**config.mk**
```make
export PLATFORM = asap7
export DESIGN_NAME = tt_bist_harness
export DESIGN_NICKNAME = d
export VERILOG_FILES = /design/src/rtl/tt_bist_harness.sv
export SDC_FILE = /design/constraint.sdc
export NUM_CORES = 1
export LEC_CHECK = 0
export ABC_CLOCK_PERIOD_IN_PS = 440
export BUFFER_PORTS_ARGS = -buffer_cell BUFx2_ASAP7_75t_R
export CAP_MARGIN = 20
export CORE_MARGIN = 1
export CORE_UTILIZATION = 50
export CORNER = BC
export CTS_CLUSTER_SIZE = 40
export DETAILED_ROUTE_END_ITERATION = 10
export GPL_TIMING_DRIVEN = 1
export HOLD_SLACK_MARGIN = 3.0
export PLACE_DENSITY = 0.76
export SLEW_MARGIN = 20
export SYNTH_ARGS = -nofsm -noshare
export SYNTH_HDL_FRONTEND = slang
export SYNTH_SLANG_ARGS = --single-unit
```
**constraint.sdc**
```tcl
# times in ps, capacitances in fF
create_clock -name clk -period 440 [get_ports clk]
set_input_delay 110 -clock clk [delete_from_list [all_inputs] [get_ports clk]]
set_output_delay 110 -clock clk [all_outputs]
set_load 0.5 [all_outputs]
```
**src/rtl/tt_bist_harness.sv**
```systemverilog
// On-chip self-test harness: LFSR pattern source, MISR response compactor, signature compare.
// Optional serial signature readout in DONE is enabled by defining BIST_SIG_SHIFT_EN.
module tt_bist_harness #(
  parameter int unsigned            IN_W      = 8,
  parameter int unsigned            OUT_W     = 8,
  parameter int unsigned            NUM_PAT   = 256,
  parameter int unsigned            DUT_LAT   = 1,
  parameter logic [IN_W-1:0]        SEED      = IN_W'(1),
  parameter logic [IN_W-1:0]        LFSR_TAPS = IN_W'(8'hB8),
  parameter logic [OUT_W-1:0]       MISR_TAPS = OUT_W'(8'hB8)
) (
  input  logic             clk,
  input  logic             rst,
  input  logic             start,
  input  logic             abort,
  output logic [IN_W-1:0]  pat_out,
  output logic             pat_valid,
  input  logic [OUT_W-1:0] resp_in,
  input  logic [OUT_W-1:0] exp_sig,
  output logic [OUT_W-1:0] signature,
  output logic             busy,
  output logic             done,
  output logic             pass
`ifdef BIST_SIG_SHIFT_EN
  ,
  input  logic             sig_shift,
  output logic             sig_sdo
`endif
);

  localparam int unsigned CNT_W = $clog2(NUM_PAT + 1);
  localparam int unsigned LAT_W = (DUT_LAT > 0) ? DUT_LAT : 1;

  typedef enum logic [2:0] {
    S_IDLE,
    S_RUN,
    S_DRAIN,
    S_CMP,
    S_DONE
  } state_e;

  state_e           state_q, state_d;
  logic [IN_W-1:0]  lfsr_q, lfsr_d;
  logic [OUT_W-1:0] misr_q, misr_d;
  logic [CNT_W-1:0] cnt_q, cnt_d;
  logic [LAT_W-1:0] dly_q, dly_d;
  logic             pass_q, pass_d;

  logic launch;
  logic last_pat;
  logic drain_empty;
  logic cap;

  assign launch   = start & ~abort &
                    ((state_q == S_IDLE) | (state_q == S_DONE));
  assign last_pat = (cnt_q == CNT_W'(NUM_PAT - 1));

  // Delay line drains once its next value holds no live pattern.
  assign drain_empty = (LAT_W'({dly_q, 1'b0}) == '0);

  generate
    if (DUT_LAT == 0) begin : g_cap_comb
      assign cap = (state_q == S_RUN);
    end else begin : g_cap_dly
      assign cap = dly_q[LAT_W-1];
    end
  endgenerate

  always_ff @(posedge clk or posedge rst) begin
    if (rst) begin
      state_q <= S_IDLE;
      lfsr_q  <= SEED;
      misr_q  <= '0;
      cnt_q   <= '0;
      dly_q   <= '0;
      pass_q  <= 1'b0;
    end else begin
      state_q <= state_d;
      lfsr_q  <= lfsr_d;
      misr_q  <= misr_d;
      cnt_q   <= cnt_d;
      dly_q   <= dly_d;
      pass_q  <= pass_d;
    end
  end

  always_comb begin
    state_d = state_q;
    unique case (state_q)
      S_IDLE, S_DONE: if (start) state_d = S_RUN;
      S_RUN: begin
        if (last_pat) state_d = (DUT_LAT == 0) ? S_CMP : S_DRAIN;
      end
      S_DRAIN: if (drain_empty) state_d = S_CMP;
      S_CMP: state_d = S_DONE;
      default: state_d = S_IDLE;
    endcase
    if (abort) state_d = S_IDLE;
  end

  always_comb begin
    lfsr_d = lfsr_q;
    misr_d = misr_q;
    cnt_d  = cnt_q;
    dly_d  = LAT_W'({dly_q, pat_valid});
    pass_d = pass_q;
    if (pat_valid) begin
      lfsr_d = {lfsr_q[IN_W-2:0], ^(lfsr_q & LFSR_TAPS)};
      cnt_d  = cnt_q + CNT_W'(1);
    end
    if (cap) misr_d = {misr_q[OUT_W-2:0], ^(misr_q & MISR_TAPS)} ^ resp_in;
`ifdef BIST_SIG_SHIFT_EN
    if ((state_q == S_DONE) && sig_shift) misr_d = {misr_q[OUT_W-2:0], 1'b0};
`endif
    if (state_q == S_CMP) pass_d = (misr_q == exp_sig);
    if (launch) begin
      lfsr_d = SEED;
      misr_d = '0;
      cnt_d  = '0;
      dly_d  = '0;
      pass_d = 1'b0;
    end
    // Abort keeps the signature visible for post-mortem inspection.
    if (abort) begin
      lfsr_d = SEED;
      misr_d = misr_q;
      cnt_d  = '0;
      dly_d  = '0;
      pass_d = 1'b0;
    end
  end

  always_comb begin
    pat_out   = lfsr_q;
    pat_valid = (state_q == S_RUN);
    busy      = (state_q == S_RUN) | (state_q == S_DRAIN) |
                (state_q == S_CMP);
    done      = (state_q == S_DONE);
    pass      = pass_q;
    signature = misr_q;
`ifdef BIST_SIG_SHIFT_EN
    sig_sdo   = (state_q == S_DONE) ? misr_q[OUT_W-1] : 1'b0;
`endif
  end

endmodule
```
* Word-level counts from Yosys, hierarchy flattened
Index checks and enable logic that the tools add are counted. W data, S select, Z words.
Word-level totals: bits in registers 30, input port bits 20, output and inout bits 20, word-level logic and storage cells 48
Operators by class: add/subtract/negate cells 1, eq/ne operators 8, muxes and demuxes 17, bitwise gates (word level) 7, reduce and logical (&&, ||, !) cells 9
Operators with widths (number):
- $mux W8 | 5
- $mux W9 | 3
- $reduce_xor A8 Y1 | 2
- $pmux W3 S4 | 1
- $add A9 B1 Y9 const B | 1
- $eq A9 B8 Y1 const B | 1
- $mux W3 | 3
- $eq A8 B8 Y1 | 1
- $xor A8 B8 Y8 | 1
- $eq A3 B2 Y1 const B | 2
- $reduce_bool A3 Y1 | 2
- $mux W1 | 5
- $reduce_and A2 Y1 | 2
- $eq A3 B1 Y1 const B | 1
- $eq A3 B3 Y1 const B | 1
- $logic_not A3 Y1 | 1
- $ne A3 B2 Y1 const B | 1
- $ne A3 B3 Y1 const B | 1
- $or A1 B1 Y1 | 3
- $and A1 B1 Y1 | 2
- $reduce_bool A2 Y1 | 1
- $reduce_or A2 Y1 | 1
- $not A1 Y1 | 1

* Longest topological paths before layout
word-level depth 5, gate-level depth with buffers 6, mapped depth without buffers 5

* Worst setup path after synthesis
OpenSTA, ideal clock, no wires.
path kind reg-to-output, start register state_q[1], end output pat_valid, data arrival time 131.7 ps, data required time 330.0 ps, slack 198.3 ps, cell stages (with the launch flop) 5, buffers on the path 1, cells stage by stage DFFASRHQNx1 -> INVx1 -> OR3x2 -> INVx6 -> BUFx3
Between the ends: cells in the longest elaborated chain, start to end 1
Ends and longest elaborated chain:
- start: declaration | RTL line 42 | state_e state_q, state_d;
- start signal: assignment | RTL line 78 | state_q <= state_d;
- $eq A3 B1 Y1 | RTL line 135 | pat_valid = (state_q == S_RUN);
- end: declaration | RTL line 17 | output logic pat_valid,
No other way between the ends.

* Worst setup path after layout
Same ends and word-level chain as after synthesis.

==> impl_metrics.toml <==
[outcome]
status = "finished clean"

[die]
fp.coreArea_um2 = 47.0
boundaryPins = 40
die_area_um2 = 81.8
rows = 25
die_x_um = 9.04
die_height_um = 9.04
initial_utilization_pct = 52.8

[pwr]
power_density_nw_per_um2 = 7320
power_frac_seq_pct = 35.3
p_switching_mw = 0.0717
p_sw_share_pct = 31.8
power.leakage_nw = 15.4
clockPowerShare_pct = 37.6
pwr-share-comb_pct = 27.1
p_int_mw = 0.154
peakVddDrop_mv = 1.41

[global_route]
grt_max_degree = 31
grt_pass1_vias = 1593
grtUsageTotal_pct = 6.96
grt_pass1_wl_um = 691
gr-total-overflow = 0

[setup_path]
path_buf_inv = 3
end_kind = "primary output"
critPathTopFamily = "flip-flops"
cp-start-kind = "register"
crit_fanout = 17
critical_path.slowest_cell = "DFFASRHQNx1"
criticalPathCategory = "reg -> out"
cp_data_required_time_ps = 330
crit_path_cell_trace = "INVx1 > OR3x2 > INVx6 > BUFx2"
arrival_ps = 184
cp_slowest_stage_delay_ps = 52

[routing]
viasPerCell = 5.99
wl_per_cell_um = 1.48
ant_nets = 0
drc = 0
first_pass_iters = 2
drt-total-wl_um = 415
drt-initial-drc-count = 23
vias = 1683

[synthesis]
synth_common_cells = "DFFASRHQNx1 (30), INVx1 (26), XOR2x2 (17)"
synth_comb_area_leader = "compound AO/OA/AOI/OAI gates"
netlist.area_leader.share_pct = 45.8
seq_area_frac_synth_pct = 45.8
ys_seq_elements = 30
synth_area_per_cell_um2 = 0.154
synthAdderAreaFrac_pct = 0
synthTopCellsByArea = "DFFASRHQNx1 (46%), XOR2x2 (11%), OA211x2 (5.6%), OAI22x1 (4.7%), INVx1 (4.6%)"
synth_top_cell_by_area = "DFFASRHQNx1"
synth_xor_area_share_pct = 14.9
synth_compound_area_share_pct = 17.6
ys_warn_count = 1
yosysMostFrequentCell = "DFFASRHQNx1"
async_flop_share_pct = 100
synth_flop_cell = "DFFASRHQNx1"
yosysUniqueCellTypes = 26
syn_area_um2 = 24.8
synthSimpleGateAreaFrac_pct = 14.5
syn_inst = 161

[timing]
max_freq_mhz = 3400
maxSlewHeadroom_pct = 41.7
setup_viol = 0
worst_pin_slew_ps = 187
finalHoldViolCount = 0
skew_ps = 3.58
min_period_ps = 294
rsz0062_at_grt = "no"
period_share_pct = 66.8
whs_ps = 46.7
timing.final.max_slew_violations = 0
fin_tns_setup_ps = 0

[clock_network]
ctsRootBufferMaster = "BUFx2"
postCtsSetupBuffers = 0
cts_buffer_depth = 2
cts_buffers = 5
htree_levels = 2
clock_latency_ps = 38
cts.clk_slew.worst_paths_ps = 21
cts.sinks = 30
tritoncts = "done"
holdBufCountCts = 0
cts_resized = 0

[job]
drv_cap = 0

[finish]
finalNetCount = 250
n_antenna_cell = 0
nFillCells = 248
post-route-util_pct = 65.5
layout-drive-gt1-share_pct = 43.3
final_cell_area_um2 = 30.8
syn_to_final_growth_pct = 24.0

[place]
port_buffers = 39
place_area_um2 = 29.9
dpl.hpwl_um = 312
gp_congestion = 0.515

[min_path]
hp-class = "reg -> reg"
==> sequential cells by signal, indices dropped and copies added, names as in the netlist <==
name and count:
state_q 3, signature 8, cap 1, pass 1, cnt_q 9, pat_out 8
==> logic make-up after synthesis <==
family / count (synthesis)
simple gates: 38
compound gates: 36
buf+inv: 33
flops: 30
xor+xnor: 23
other cells: 1
==> power groups by stage <==
stage	registers, mW	clock network, mW	logic, mW
global placement	0.0817	0	0.0608
global route	0.0802	0.0882	0.0640
detailed placement	0.0818	0	0.0611
CTS	0.0797	0.0858	0.0613
finish	0.0797	0.0846	0.0611
floorplan	0.0799	0	0.0498
==> layer usage <==
metal / share of wire (%) / routed length (um) / vias up / track usage, %
M7: 0 / 0 / - / 0
M3: 48 / 200 / 88 / 13.1
M5: 6.5 / 27 / 0 / 3.60
M6: 0 / 0 / 0 / 0
M2: 36 / 150 / 919 / 14.5
M1: - / - / 639 / -
M4: 8.9 / 37 / 37 / 3.13
==> placed cells by master (no fill, tap or decap), drive strengths merged <==
cell / instances
NOR2: 3
AND2: 6
AO21: 2
XOR2: 17
AOI211: 1
AND4: 2
OAI21: 8
AND3: 6
OA211: 12
NAND2: 9
OR3: 7
OA21: 5
OR2: 2
INV: 28
BUF: 46
XNOR2: 6
OAI22: 8
DFFASRHQN: 30
TIEHI: 30
OR5: 3
==> cell type report <==
cell class	count	area [um^2]	share of cell area, %
multi-input cells	97	11.6	37.8
clock inverters	1	0.0729	0.237
clock buffers	7	0.831	2.70
tie cells	30	1.31	4.26
inverters	27	1.25	4.07
flip-flops and latches	30	11.4	36.9
well taps	50	1.46	4.74
repair buffers	39	2.84	9.24
==> final timing paths <==
kind	cells past startpoint	startpoint	slack [ps]	end
worst min register to register	1	signature[6]$_DFFE_PP0P_	47	signature[6]$_DFFE_PP0P_
worst min-delay path	1	signature[6]$_DFFE_PP0P_	47	signature[6]$_DFFE_PP0P_
min in group asynchronous	2	rst	119	signature[3]$_DFFE_PP0P_
worst max register to register	4	state_q[1]$_DFFE_PP0P_	233	cnt_q[7]$_DFFE_PP0P_
worst max-delay path	4	state_q[1]$_DFFE_PP0P_	146	pat_valid
max in group asynchronous	2	rst	260	pat_out[0]$_DFFE_PP1P_
==> metrics by stage <==
step / power (mW) / cells / worst slack, ps
floorplan: 0.130 / 190 / 198
global placement: 0.143 / 273 / 193
detailed placement: 0.143 / 273 / 192
CTS: 0.227 / 281 / 148
global route: 0.232 / 281 / 139
finish: 0.225 / 281 / 146
Note: power is estimated with default switching activity, not from simulation.
